File: src/rtl/ttl_74x161.sv
// Presettable binary counter (74x161 behaviour) with async active-low clear and ripple carry out.
// Latency: Q updates one CLK edge after load/count; RCO is combinational from Q and ENT.
// Backpressure: none; ENP/ENT gate counting, LOAD_N overrides both.
module ttl_74x161 #(
    parameter int WIDTH = 4
) (
    input  logic             CLK,
    input  logic             CLR_N,
    input  logic             LOAD_N,
    input  logic             ENP,
    input  logic             ENT,
    input  logic [WIDTH-1:0] D,
    output logic [WIDTH-1:0] Q,
    output logic             RCO
);

    localparam logic [WIDTH-1:0] ONE = WIDTH'(1);

    logic [WIDTH-1:0] q_nxt;

    // Load beats count; count needs both enables so a cascade can stall via ENT.
    always_comb begin
        q_nxt = Q;
        if (!LOAD_N) begin
            q_nxt = D;
        end else if (ENP && ENT) begin
            q_nxt = Q + ONE;
        end
    end

    always_ff @(posedge CLK or negedge CLR_N) begin
        if (!CLR_N) begin
            Q <= '0;
        end else begin
            Q <= q_nxt;
        end
    end

    // ENP deliberately excluded so the next stage sees terminal count while this stage is paused.
    assign RCO = ENT & (&Q);

endmodule

File: config.mk
export PLATFORM = asap7
export DESIGN_NAME = ttl_74x161
export DESIGN_NICKNAME = d
export VERILOG_FILES = /design/src/rtl/ttl_74x161.sv
export SDC_FILE = /design/constraint.sdc
export NUM_CORES = 1
export LEC_CHECK = 0
export BUFFER_PORTS_ARGS = -buffer_cell BUFx2_ASAP7_75t_R
export CAP_MARGIN = 25
export CELL_PAD_IN_SITES_DETAIL_PLACEMENT = 1
export CELL_PAD_IN_SITES_GLOBAL_PLACEMENT = 2
export CORE_AREA = 1.2 1.2 5.3 5.5
export CORNER = TC
export CTS_BUF_LIST = BUFx2_ASAP7_75t_R
export DETAILED_ROUTE_END_ITERATION = 6
export DIE_AREA = 0 0 6.5 6.7
export HOLD_SLACK_MARGIN = 12.0
export PLACE_DENSITY = 0.73
export RECOVER_POWER = 100
export SYNTH_ARGS = -nofsm -noshare
export SYNTH_HDL_FRONTEND = slang
export SYNTH_SLANG_ARGS = --single-unit
File: constraint.sdc
# times in ps, capacitances in fF
create_clock -name CLK -period 220 [get_ports CLK]
set_input_delay 55 -clock CLK [delete_from_list [all_inputs] [get_ports CLK]]
set_output_delay 55 -clock CLK [all_outputs]
set_load 5 [all_outputs]
File: asap7_excerpts/config.mk
# From asap7/config.mk (excerpt)
# A value set with ?= is a default, which the design's own settings replace.
export DONT_USE_CELLS          = *x1p*_ASAP7* *xp*_ASAP7*
export DONT_USE_CELLS          += SDF* ICG*
export IO_PLACER_H             ?= M4
export IO_PLACER_V             ?= M5
export MIN_ROUTING_LAYER       ?= M2
export MIN_CLK_ROUTING_LAYER   ?= M4
export MAX_ROUTING_LAYER       ?= M7
File: asap7_excerpts/tech.lef
# From asap7/lef/asap7_tech_1x_201209.lef (excerpt)
LAYER M2
  TYPE ROUTING ;
  DIRECTION HORIZONTAL ;
  WIDTH 0.018 ;
  PITCH 0.045 0.036 ;
END M2
LAYER M3
  TYPE ROUTING ;
  DIRECTION VERTICAL ;
  PITCH 0.036 ;
  WIDTH 0.018 ;
END M3
LAYER M4
  TYPE ROUTING ;
  DIRECTION HORIZONTAL ;
  PITCH 0.048 ;
  WIDTH 0.024 ;
END M4
LAYER M5
  TYPE ROUTING ;
  DIRECTION VERTICAL ;
  PITCH 0.048 ;
  WIDTH 0.024 ;
END M5
LAYER M6
  TYPE ROUTING ;
  DIRECTION HORIZONTAL ;
  PITCH 0.064 ;
  WIDTH 0.032 ;
END M6
LAYER M7
  TYPE ROUTING ;
  DIRECTION VERTICAL ;
  PITCH 0.064 ;
  WIDTH 0.032 ;
  TYPE ROUTING ;
  DIRECTION VERTICAL ;
END M7
# From asap7/lef/asap7sc7p5t_28_R_1x_220121a.lef (excerpt)
SITE asap7sc7p5t
  CLASS CORE ;
  SIZE 0.054 BY 0.270 ;
END asap7sc7p5t
File: asap7_excerpts/setRC.tcl
# From asap7/setRC.tcl (excerpt)
# Resistance in kohm and capacitance in fF, per um of wire. Final timing uses extracted values instead.
set_layer_rc -layer M2 -resistance 4.62311E-02 -capacitance 1.84542E-01
set_layer_rc -layer M3 -resistance 3.63251E-02 -capacitance 1.53955E-01
set_layer_rc -layer M4 -resistance 2.03083E-02 -capacitance 1.89434E-01
set_layer_rc -layer M5 -resistance 1.93005E-02 -capacitance 1.71593E-01
set_layer_rc -layer M6 -resistance 1.18619E-02 -capacitance 1.76146E-01
set_layer_rc -layer M7 -resistance 1.25311E-02 -capacitance 1.47030E-01
set_wire_rc -signal -resistance 3.23151E-02 -capacitance 1.73323E-01
set_wire_rc -clock -resistance 5.13971E-02 -capacitance 1.44549E-01
File: asap7_excerpts/cells.lib
/* Parts of the Liberty data used for synthesis and timing (excerpt, values as in the source).
   Cells: for some kinds of gate, the type with the most instances after synthesis (run 1). Some
   cells of the worst setup path after layout (run 1) are included. Some of that path's arcs have
   their delay table, with only the index points near the path's slews and loads. Further tables are
   examples, with their first few index points only. Units and nominal conditions, the same in each
   file, are given once. Other cells, attributes and tables are omitted. */
/* asap7/lib/NLDM/asap7sc7p5t_INVBUF_RVT_TT_nldm_220122.lib.gz */
library (asap7sc7p5t_INVBUF_RVT_TT_nldm_211120) {
  delay_model : table_lookup;
  capacitive_load_unit (1,ff);
  leakage_power_unit : "1pW";
  time_unit : "1ps";
  voltage_unit : "1V";
  nom_temperature : 25;
  nom_voltage : 0.7;
  operating_conditions (PVT_0P7V_25C) {
    process : 1;
    temperature : 25;
    voltage : 0.7;
  }
  lu_table_template (delay_template_7x7_x1) {
    variable_1 : input_net_transition;
    variable_2 : total_output_net_capacitance;
  }
  cell (BUFx6f_ASAP7_75t_R) {
    area : 0.1458;
    pin (Y) {
      direction : output;
      function : "A";
      timing () {
        related_pin : "A";
        timing_sense : positive_unate;
        timing_type : combinational;
        cell_rise (delay_template_7x7_x1) {
          index_1 ("10, 20");
          index_2 ("2.88, 5.76");
          values ( \
            "16.4199, 18.8364", \
            "19.7255, 22.1322" \
          );
        }
      }
    }
    pin (A) {
      direction : input;
      capacitance : 1.20287;
      rise_capacitance : 1.20169;
      fall_capacitance : 1.20287;
    }
  }
  cell (INVx1_ASAP7_75t_R) {
    area : 0.04374;
    leakage_power () {
      value : 51.1588;
    }
    pin (Y) {
      direction : output;
      function : "!A";
    }
    pin (A) {
      direction : input;
      capacitance : 0.619928;
      rise_capacitance : 0.619928;
      fall_capacitance : 0.619647;
    }
  }
  cell (INVx2_ASAP7_75t_R) {
    area : 0.05832;
    pin (Y) {
      direction : output;
      function : "!A";
      timing () {
        related_pin : "A";
        timing_sense : negative_unate;
        timing_type : combinational;
        cell_rise (delay_template_7x7_x1) {
          index_1 ("10, 20, 40");
          index_2 ("1.44, 2.88");
          values ( \
            "8.27935, 11.1874", \
            "11.0707, 14.8192", \
            "14.8689, 20.0835" \
          );
        }
      }
    }
    pin (A) {
      direction : input;
      capacitance : 1.19281;
      rise_capacitance : 1.19281;
      fall_capacitance : 1.19161;
    }
  }
}
/* asap7/lib/NLDM/asap7sc7p5t_SEQ_RVT_TT_nldm_220123.lib */
library (asap7sc7p5t_SEQ_RVT_TT_nldm_220123) {
  lu_table_template (delay_template_7x7) {
    variable_1 : input_net_transition;
    variable_2 : total_output_net_capacitance;
  }
  cell (DFFASRHQNx1_ASAP7_75t_R) {
    area : 0.37908;
    pin (QN) {
      direction : output;
      function : "IQN";
      timing () {
        related_pin : "CLK";
        timing_sense : non_unate;
        timing_type : rising_edge;
        cell_fall (delay_template_7x7) {
          index_1 ("10, 20");
          index_2 ("0.72, 1.44");
          values ( \
            "54.0278, 59.8579", \
            "57.3852, 63.2169" \
          );
        }
      }
    }
    pin (CLK) {
      direction : input;
      capacitance : 0.462899;
      rise_capacitance : 0.462899;
      fall_capacitance : 0.461096;
    }
    pin (D) {
      direction : input;
      capacitance : 0.561679;
      rise_capacitance : 0.561679;
      fall_capacitance : 0.558755;
    }
    pin (RESETN) {
      direction : input;
      capacitance : 0.73979;
      rise_capacitance : 0.73979;
      fall_capacitance : 0.737324;
    }
    pin (SETN) {
      direction : input;
      capacitance : 1.07945;
      rise_capacitance : 1.07724;
      fall_capacitance : 1.07945;
    }
    ff (IQN,IQNN) {
      clear : "!SETN";
      clocked_on : "CLK";
      next_state : "!D";
      preset : "!RESETN";
    }
  }
}
/* asap7/lib/NLDM/asap7sc7p5t_SIMPLE_RVT_TT_nldm_211120.lib.gz */
library (asap7sc7p5t_SIMPLE_RVT_TT_nldm_211120) {
  lu_table_template (delay_template_7x7_x1) {
    variable_1 : input_net_transition;
    variable_2 : total_output_net_capacitance;
  }
  power_lut_template (power_template_7x7_x1) {
    variable_1 : input_transition_time;
    variable_2 : total_output_net_capacitance;
  }
  cell (AND2x2_ASAP7_75t_R) {
    area : 0.08748;
    leakage_power () {
      value : 149.786;
    }
    pin (Y) {
      direction : output;
      function : "(A * B)";
      internal_power () {
        related_pin : "B";
        rise_power (power_template_7x7_x1) {
          index_1 ("5, 10");
          index_2 ("1.44, 2.88");
          values ( \
            "0.175097, 0.183024", \
            "0.171715, 0.179555" \
          );
        }
      }
    }
    pin (A) {
      direction : input;
      capacitance : 0.483326;
      rise_capacitance : 0.483326;
      fall_capacitance : 0.470103;
    }
    pin (B) {
      direction : input;
      capacitance : 0.526322;
      rise_capacitance : 0.526025;
      fall_capacitance : 0.526322;
    }
  }
  cell (OR3x1_ASAP7_75t_R) {
    area : 0.08748;
    leakage_power () {
      value : 98.7865;
    }
    pin (Y) {
      direction : output;
      function : "(A) + (B) + (C)";
      timing () {
        related_pin : "B";
        timing_sense : positive_unate;
        timing_type : combinational;
        cell_fall (delay_template_7x7_x1) {
          index_1 ("20, 40, 80");
          index_2 ("0.72, 1.44, 2.88");
          values ( \
            "30.9661, 34.5532, 40.4876", \
            "35.4464, 39.0772, 45.0603", \
            "42.1911, 46.0072, 52.2006" \
          );
        }
      }
    }
    pin (A) {
      direction : input;
      capacitance : 0.591509;
      rise_capacitance : 0.591509;
      fall_capacitance : 0.589412;
    }
    pin (B) {
      direction : input;
      capacitance : 0.553062;
      rise_capacitance : 0.541743;
      fall_capacitance : 0.553062;
    }
    pin (C) {
      direction : input;
      capacitance : 0.553348;
      rise_capacitance : 0.540973;
      fall_capacitance : 0.553348;
    }
  }
}
The excerpt's cells in the synthesized netlist (run 1)
Instances and area
  AND2x2: number 5, area of all instances 0.437 µm²
  OR3x1: number 5, area of all instances 0.437 µm²
  INVx1: number 5, area of all instances 0.219 µm²
  DFFASRHQNx1: number 4, area of all instances 1.516 µm²
  INVx2: number 1, area of all instances 0.058 µm²
  other types (11): number 11, area of all instances 1.298 µm²
  total: number 31, area of all instances 3.966 µm²

Slew, load and delay along the final worst setup path (run 1)
Loads are pin plus wire capacitance. Wire resistance can move a delay away from a plain table lookup.
Start of the path
  kind: register to output
  clock arrival at the launching flip-flop: 34.4 ps
Arc by arc
  DFFASRHQNx1: arc CLK->QN, transitions rise->fall, wire delay to the input 0.0 ps, input transition 10.1 ps, load 1.36 fF, cell delay 59.1 ps
  OR3x1: arc B->Y, transitions fall->fall, wire delay to the input 0.1 ps, input transition 26.8 ps, load 2.20 fF, cell delay 39.1 ps
  OR3x1: arc B->Y, transitions fall->fall, wire delay to the input 0.1 ps, input transition 22.5 ps, load 1.30 fF, cell delay 34.4 ps
  INVx2: arc A->Y, transitions fall->rise, wire delay to the input 0.1 ps, input transition 16.1 ps, load 1.25 fF, cell delay 9.5 ps
  BUFx6f: arc A->Y, transitions rise->rise, wire delay to the input 0.1 ps, input transition 10.0 ps, load 5.11 fF, cell delay 18.1 ps
At the end point
  data arrival time: 195.6 ps
  data required time: 165.0 ps
  path slack: -30.6 ps

==> flow_summary.yaml, run 1 <==
placed_design:
  dp.cells: 81
  place_ws_ps: -2.23
  hpwlAfterDp_um: 79.4
  port_buffers: 13
  gp_congestion: 0.452
  placed_cell_area_um2: 6.28
cells_and_area:
  reg.largest.list: "Q x4"
  regMostFlops: "Q"
  instances_no_fill: 86
  area_delta_synth_final_pct: 73.5
  drive_gt1_share_pct: 60.7
  num-nets-final: 67
  n_fill_cell: 131
  largest_reg_flops: 4
  final_area_um2: 6.88
  num_antenna_cells: 0
clocking:
  clock-sinks: 4
  clkTransAtPathRegs_ps: 10
  clockRootBuffer: "BUFx2"
  cts_tree: "built"
  htree_num_levels: 1
  cts_inserted_buffers: 3
  cts_buffer_depth: 2
  clock_latency_ps: 34
logic_synthesis:
  ys_types: 16
  synth_warnings: 1
  synth.ff_latch_count: 4
  seq_area_frac_synth_pct: 38.2
  syn_area_um2: 3.97
  avgSynthCellArea_um2: 0.128
  ys.flop_type: "DFFASRHQNx1"
  syn_inst: 31
  async_flop_share_pct: 100
outcome:
  status: "finished with violations"
  violations: "setup timing"
hold_path:
  hp-class: "in -> async"
power:
  comb_power_share_pct: 41.3
  p_leak_nw: 5.04
  p_total_mw: 0.0741
  pwr_density_cell_mw_per_mm2: 10800
  p_clk_share_pct: 29.9
  p_sw_share_pct: 33.6
  intPower_mw: 0.0492
  p_sw_mw: 0.0249
  ir_drop_mv: 2.86
  power_frac_seq_pct: 28.8
grt:
  grt_use_total_pct: 3.23
  overflow: 0
  grt_max_degree: 8
  grt_pass1_vias: 413
  grt_pass1_wl_um: 163
critical_path:
  critPathSlowestCell: "DFFASRHQNx1"
  cp_cell_sequence: "OR3x1, OR3x1, INVx2, BUFx6f"
  slowest_delay_ps: 59
  critPathLaunchType: "flip-flop"
  worstPathBufferInverterCount: 2
  path_depth: 4
  worstPathRequired_ps: 165
  crit_top_cell: "OR3x1"
  cp.arrival_ps: 196
  crit_fanout: 3
  cp-end-kind: "output pin"
  worst_r2r_path_depth: 4
  crit_family: "simple AND/OR/NAND/NOR gates"
  critPathKind: "reg -> out"
sta:
  rsz0062_at_grt: "true"
  hold_slack_ps: 27.8
  finClkSkew_ps: 1.61
  finalCritPeriodShare_pct: 114
  relSlewSlack_pct: 88.1
  hold_viol_final: 0
  finalCriticalPeriod_ps: 251
  max_freq_ghz: 3.99
  finalSetupViolCount: 1
  tightest_slew_ps: 38.0
  maxSlewViolCount: 0
  setup_ws_ps: -30.6
route:
  vias: 371
  dr.pass1.iters: 2
  drc: 0
  routed-wl-m4_um: 13
  m3WireLength_um: 47
  ant_nets: 0
  routed_wl_um: 105
  first_iter_violations: 1
  routedWlPerCell_um: 1.22
  route.layer.m2.wl_um: 34
  avgViaCountPerCell: 4.31
die:
  rows: 15
  initial_core_util_pct: 24.2
  dieArea_um2: 43.6
  die_h_um: 6.70
  io_pins: 14
  die_width_um: 6.50
  core_region_area_um2: 16.4
job:
  cap_violations: 0
power groups by stage:
stage	logic, mW	clock network, mW	registers, mW
6_report	0.0306	0.0222	0.0213
5_1_grt	0.0320	0.0237	0.0215
4_1_cts	0.0325	0.0224	0.0214
3_5_place_dp	0.0275	0	0.0217
3_3_place_gp	0.0276	0	0.0217
2_1_floorplan	0.0149	0	0.0232
metal layers:
layer	vias up	track usage (%)	part of all wire [%]
M7	-	0	0
M2	187	5.23	32
M6	0	0	0
M3	27	6.33	45
M5	0	1.85	8.6
M1	150	-	-
M4	7	2.62	12
cell type report:
cell class                 instances  area (µm²)  share of cell area (%)
timing repair buffer              19        1.68                    24.4
tie                                4       0.175                    2.54
tap                               30       0.875                    12.7
sequential                         4        1.52                    22.0
inverter                           7       0.365                    5.30
multi-input combinational         19        2.06                    29.9
clock buffer                       3       0.219                    3.18
path summary, 6_finish.rpt:
kind | start | to | slack, ps
max in group asynchronous | CLR_N | Q[2]$_DFFE_PN0P_ | 177
min in group CLK | LOAD_N | Q[3]$_DFFE_PN0P_ | 49
worst max-delay path | Q[0]$_DFFE_PN0P_ | RCO | -31
worst max register to register | Q[0]$_DFFE_PN0P_ | Q[2]$_DFFE_PN0P_ | 32
worst min register to register | Q[3]$_DFFE_PN0P_ | Q[3]$_DFFE_PN0P_ | 91
worst min-delay path | CLR_N | Q[0]$_DFFE_PN0P_ | 28
Yosys cell counts, drive strengths merged, types with 4 or more instances:
| library cell | number | area share, % |
|---|---|---|
| AND2 | 5 | 11 |
| DFFASRHQN | 4 | 38 |
| INV | 7 | 8.8 |
| OR3 | 5 | 11 |
timing repair:
item | 4_1_cts | 5_1_grt
resized for setup | 12 | 2
pin swaps | 2 | 1
hold buffers | 0 | 1
setup endpoints to repair | 1 | 3
setup buffers | 2 | 2
hold endpoints to repair | 0 | 2
metrics by stage:
stage	setup TNS (ps)	util (%)
3_5_place_dp	-2.23	38.3
6_report	-30.6	42.0
4_1_cts	-32.8	42.3
2_1_floorplan	0	-
3_3_place_gp	-2.03	38.3
5_1_grt	-41.1	42.0
cell families (layout without fill, tap and decap cells):
logic type                after synthesis  in the layout  synth area share [%]
AOI/OAI and AO/OA                       5              5                  18.0
xor gates and xnor gates                1              1                  4.04
buffers and inverters                   7             29                  8.82
DFF                                     4              4                  38.2
other                                   1              4                  1.10
and+or+nand+nor                        13             13                  29.8
cells in the final DEF (no fill, tap or decap):
cell type and count:
BUFx2 14, OR3x1 5, AND2x2 5, BUFx3 5, DFFASRHQNx1 4, TIEHIx1 4
INVx1 4, BUFx6f 3, INVx2 2, INVx3 1, NAND2x1 1, OAI21x1 1
AO31x2 1, XNOR2x2 1, AO21x1 1, AND5x1 1, AO221x2 1, OA211x2 1
AND4x1 1
(Power assumes the default switching activity.)
==> run 2, diff against run 1 <==
==> constraint.sdc (replaced) <==
# times in ps, capacitances in fF
create_clock -name CLK -period 220 [get_ports CLK]
set_input_delay 55 -clock CLK [delete_from_list [all_inputs] [get_ports CLK]]
set_output_delay 55 -clock CLK [all_outputs]
set_load 2 [all_outputs]
==> run 2 against run 1 <==
  * The flow still finishes with violations (setup timing)
  * Clock power fell by 3%
  * Sequential share of layout area rose by 0.094 points
  * Sequential power barely moved
  * Clock skew fell by 0.72 ps
  * Die area did not move
  * Hold slack got worse by 14 ps
  * Cell count rose by 1.2%
  * First-iteration DRC count rose to 16 times the previous value
  * Critical path depth did not move
  * Largest power group unchanged
==> flow_summary.yaml, run 2 (synthesis results as in run 1) <==
outcome:
  status: "finished with violations"
  violations: "setup timing"
clocking:
  clock_latency_ps: 33
  clock-sinks: 4
  cts_buffer_depth: 2
  cts_hold_buf: 0
  clkTransAtPathRegs_ps: 9
  cts_inserted_buffers: 3
  htree_num_levels: 1
  cts_tree: "built"
  clockRootBuffer: "BUFx2"
die:
  core_region_area_um2: 16.4
  die_h_um: 6.70
  die_width_um: 6.50
  dieArea_um2: 43.6
  io_pins: 14
  rows: 15
  initial_core_util_pct: 24.2
power:
  p_sw_share_pct: 30.0
  p_total_mw: 0.0704
  power_frac_seq_pct: 30.4
  p_sw_mw: 0.0211
  ir_drop_mv: 2.42
  comb_power_share_pct: 39.1
  p_clk_share_pct: 30.5
  p_leak_nw: 4.91
  intPower_mw: 0.0492
  pwr_density_cell_mw_per_mm2: 10300
sta:
  finalSetupViolCount: 1
  relSlewSlack_pct: 88.9
  max_freq_ghz: 4.13
  maxSlewViolCount: 0
  tightest_slew_ps: 35.5
  finalCritPeriodShare_pct: 110
  finClkSkew_ps: 0.890
  rsz0062_at_grt: "true"
  tns_ps: -22.0
  setup_ws_ps: -22.0
  hold_viol_final: 0
  finalCriticalPeriod_ps: 242
cells_and_area:
  area_delta_synth_final_pct: 72.8
  n_fill_cell: 127
  final_common_cell: "BUFx2"
  reg.largest.list: "Q x4"
  num_antenna_cells: 0
  layout_common_cells: "BUFx2 (13), BUFx3 (9), INVx1 (5), OR3x1 (5), AND2x2 (5)"
  largest_reg_flops: 4
  drive_gt1_share_pct: 59.6
  num-nets-final: 68
  regMostFlops: "Q"
route:
  ant_nets: 0
  vias: 367
  routedWlPerCell_um: 1.08
  routed_wl_um: 94
  dr.pass1.iters: 3
  first_iter_violations: 16
  drc: 0
  avgViaCountPerCell: 4.22
  routed-wl-m4_um: 9
  m3WireLength_um: 43
  route.layer.m2.wl_um: 34
grt:
  grt_pass1_vias: 397
  grt_max_degree: 8
  m2_usage_pct: 5.40
  gr-usage-m3_pct: 5.64
  grt_use_total_pct: 3.03
  grt_use_m4_pct: 1.45
  busiest_layer: "M3"
  overflow: 0
  grt_pass1_wl_um: 157
placed_design:
  place_ws_ps: 12.8
  gp_congestion: 0.449
  port_buffers: 13
  hpwlAfterDp_um: 82.5
critical_path:
  slowest_delay_ps: 60
  crit_top_cell: "OR3x1"
  cp.arrival_ps: 187
  critPathSlowestCell: "DFFASRHQNx1"
  critPathLaunchType: "flip-flop"
  critPathKind: "reg -> out"
  cp_cell_sequence: "OR3x1, OR3x1, INVx1, BUFx3"
  crit_fanout: 2
  worstPathRequired_ps: 165
  cp-end-kind: "output pin"
job:
  cap_violations: 0
hold_path:
  hp-class: "in -> async"
-- run 2: cell types whose count changed in the layout (fill, tap and decap cells not counted), sizes merged --
cell  delta
BUF      +1
-- run 2: path summary, 6_finish.rpt --
path | to | slack (ps) | depth (start not counted) | from
hold / removal | Q[2]$_DFFE_PN0P_ | 13 | 1 | CLR_N
min in group CLK | Q[3]$_DFFE_PN0P_ | 50 | 2 | LOAD_N
hold reg to reg | Q[3]$_DFFE_PN0P_ | 92 | 3 | Q[3]$_DFFE_PN0P_
setup / recovery | RCO | -22 | 4 | Q[1]$_DFFE_PN0P_
setup reg to reg | Q[3]$_DFFE_PN0P_ | 30 | 5 | Q[1]$_DFFE_PN0P_
max in group asynchronous | Q[0]$_DFFE_PN0P_ | 192 | 1 | CLR_N
-- run 2: timing repair --
action	in CTS	in global routing
endpoints found under the setup margin	1	3
setup buffers	2	1
pin swaps	2	1
resized for setup	5	3
-- run 2: per-stage QoR --
stage | instances | hold WS [ps] | instance area, µm² | util [%]
after floorplan | 34 | 33.8 | 4.10 | -
after global placement | 82 | 50.1 | 6.36 | 38.8
after detailed placement | 82 | 50.1 | 6.36 | 38.8
after CTS | 87 | 13.2 | 6.84 | 41.7
after global routing | 87 | 12.3 | 6.85 | 41.8
final | 87 | 13.5 | 6.85 | 41.8
-- run 2: worst max-delay path, delay by kind of cell, from the launching register on --
family / cells / cell delay (ps)
buffers and inverters: 2 / 27
and+or+nand+nor: 2 / 66
DFF: 1 / 60
-- run 2: per-layer routing --
layer  vias to the layer above  part of all wire [%]
M1                         152                     -
M2                         189                    36
M3                          18                    46
M4                           8                   9.6
M5                           0                   7.4
M6                           0                     0
M7                           -                     0
-- run 2: power groups by stage --
stage          clock [mW]  combinational (mW)  sequential, mW
2_1_floorplan           0              0.0119          0.0232
3_3_place_gp            0              0.0250          0.0216
3_5_place_dp            0              0.0250          0.0217
4_1_cts            0.0218              0.0281          0.0214
5_1_grt            0.0228              0.0292          0.0215
6_report           0.0215              0.0275          0.0214
-- run 2: cell type report --
cell class | instances | area [µm²] | area share, %
inverter | 7 | 0.350 | 5.11
multi-input combinational | 19 | 2.06 | 30.0
clock buffer | 3 | 0.219 | 3.19
sequential | 4 | 1.52 | 22.1
timing repair buffer | 20 | 1.66 | 24.3
tie | 4 | 0.175 | 2.55
tap | 30 | 0.875 | 12.8
==> run 3, diff against run 2 <==
RECOVER_POWER = 50   (was 100)
==> run 3 against run 2 <==
  * The run still ends with setup timing unresolved
  * Clock power about the same
  * Register-to-register slack about the same
  * Clock-buffer cell count stayed put
  * Critical path depth unchanged
  * Via count fell by 0.27%
  * Clock skew did not move
  * Cell count unchanged
  * First-iteration DRC count did not move
  * Combinational power rose by 2%
  * Setup slack unchanged
  * Non-clock buffer count unchanged
  * Critical path type unchanged
==> flow_summary.yaml, run 3 (synthesis results as in run 1) <==
route:
  ant_nets: 0
  vias: 366
  routedWlPerCell_um: 1.08
  first_iter_violations: 16
  dr.pass1.iters: 3
  avgViaCountPerCell: 4.21
  drc: 0
  routed_wl_um: 94
critical_path:
  crit_family: "simple AND/OR/NAND/NOR gates"
  worstPathBufferInverterCount: 2
  slowest_delay_ps: 60
  cp_cell_sequence: "OR3x1, OR3x1, INVx1, BUFx3"
  critPathSlowestCell: "DFFASRHQNx1"
  timing.rr.start: "Q[1]$_DFFE_PN0P_"
  critPathLaunchType: "flip-flop"
  crit_fanout: 2
  setup.worst_path.start: "Q[1]$_DFFE_PN0P_"
  worstPathRequired_ps: 165
  cp.arrival_ps: 187
  crit_top_cell: "OR3x1"
  critPathKind: "reg -> out"
  cp-end-kind: "output pin"
clocking:
  clockRootBuffer: "BUFx2"
  clock_latency_ps: 33
  cts_buffer_depth: 2
  clock-sinks: 4
  cts_hold_buf: 0
  clkTransAtPathRegs_ps: 9
  cts_inserted_buffers: 3
  htree_num_levels: 1
  cts_tree: "built"
power:
  power_frac_seq_pct: 30.1
  intPower_mw: 0.0494
  comb_power_share_pct: 39.6
  p_sw_share_pct: 30.4
  p_clk_share_pct: 30.3
  pwr_density_cell_mw_per_mm2: 10300
  p_leak_nw: 4.99
  p_sw_mw: 0.0216
  ir_drop_mv: 2.49
sta:
  finalCriticalPeriod_ps: 242
  maxSlewViolCount: 0
  finalCritPeriodShare_pct: 110
  setup_ws_ps: -22.0
  hold_viol_final: 0
  tightest_slew_ps: 35.3
  relSlewSlack_pct: 89.0
  hold_slack_ps: 13.5
  max_freq_ghz: 4.13
  finClkSkew_ps: 0.890
  rsz0062_at_grt: "true"
  finalSetupViolCount: 1
grt:
  grt_max_degree: 8
  grt_pass1_wl_um: 157
  overflow: 0
  grt_use_total_pct: 3.03
  grt_pass1_vias: 397
job:
  cap_violations: 0
die:
  initial_core_util_pct: 24.2
  io_pins: 14
  die_h_um: 6.70
  dieArea_um2: 43.6
  rows: 15
  core_region_area_um2: 16.4
  die_width_um: 6.50
placed_design:
  port_buffers: 13
  hpwlAfterDp_um: 82.5
  gp_congestion: 0.449
  dp.cells: 82
  place_ws_ps: 12.8
cells_and_area:
  utilization_pct: 42.0
  drive_gt1_share_pct: 61.4
  largest_reg_flops: 4
  final_common_cell: "BUFx2"
  instances_no_fill: 87
  num_antenna_cells: 0
  layout_common_cells: "BUFx2 (13), BUFx3 (9), OR3x1 (5), AND2x2 (5)"
  area_delta_synth_final_pct: 73.9
  num-nets-final: 68
  reg.largest.list: "Q x4"
  regMostFlops: "Q"
outcome:
  status: "finished with violations"
  violations: "setup timing"
hold_path:
  hp-class: "in -> async"
[run 3: cell count changes in the layout (fill, tap and decap cells not counted)]
cell   change
INVx4      +1
INVx1      -1
[run 3: cell type report]
cell class	count	area [µm²]
Multi-Input combinational cell	19	2.06
Fill cell	126	9.51
Sequential cell	4	1.52
Tap cell	30	0.875
Inverter	7	0.394
Timing Repair Buffer	20	1.66
Tie cell	4	0.175
Clock buffer	3	0.219
[run 3: per-stage QoR]
stage / total power [mW] / TNS [ps] / area, µm²
global route: 0.0741 / -26.7 / 6.90
floorplan: 0.0351 / 0 / 4.10
CTS: 0.0713 / -22.7 / 6.84
detailed placement: 0.0467 / 0 / 6.36
finish: 0.0710 / -22.0 / 6.90
global placement: 0.0466 / 0 / 6.36
[run 3: final timing paths]
check | endpoint | slack (ps) | cells past startpoint
setup / recovery | RCO | -22 | 4
setup reg to reg | Q[3]$_DFFE_PN0P_ | 30 | 5
hold reg to reg | Q[3]$_DFFE_PN0P_ | 92 | 3
max in group asynchronous | Q[0]$_DFFE_PN0P_ | 192 | 1
hold / removal | Q[2]$_DFFE_PN0P_ | 13 | 1
min in group CLK | Q[3]$_DFFE_PN0P_ | 50 | 2
[run 3: routing by layer]
| layer | global-route usage, % | vias to the layer above | routed length, µm | share of wire [%] |
|---|---|---|---|---|
| M7 | 0 | - | 0 | 0 |
| M6 | 0 | 0 | 0 | 0 |
| M5 | 2.57 | 0 | 7 | 7.4 |
| M4 | 1.45 | 8 | 9 | 9.6 |
| M3 | 5.64 | 18 | 43 | 46 |
| M2 | 5.40 | 188 | 34 | 36 |
| M1 | - | 152 | - | - |
[run 3: power by group through the flow]
stage / Clock (mW) / Combinational (mW) / Sequential [mW]
5_1_grt: 0.0228 / 0.0298 / 0.0215
3_5_place_dp: 0 / 0.0250 / 0.0217
3_3_place_gp: 0 / 0.0250 / 0.0216
6_report: 0.0215 / 0.0281 / 0.0214
2_1_floorplan: 0 / 0.0119 / 0.0232
4_1_cts: 0.0218 / 0.0281 / 0.0214
[run 3: timing repair]
| action | 4_1_cts | 5_1_grt |
|---|---|---|
| hold endpoints to repair | 0 | 0 |
| setup buffers | 2 | 1 |
| endpoints found under the setup margin | 1 | 3 |
| resized for setup | 5 | 3 |
| pin swaps | 2 | 1 |
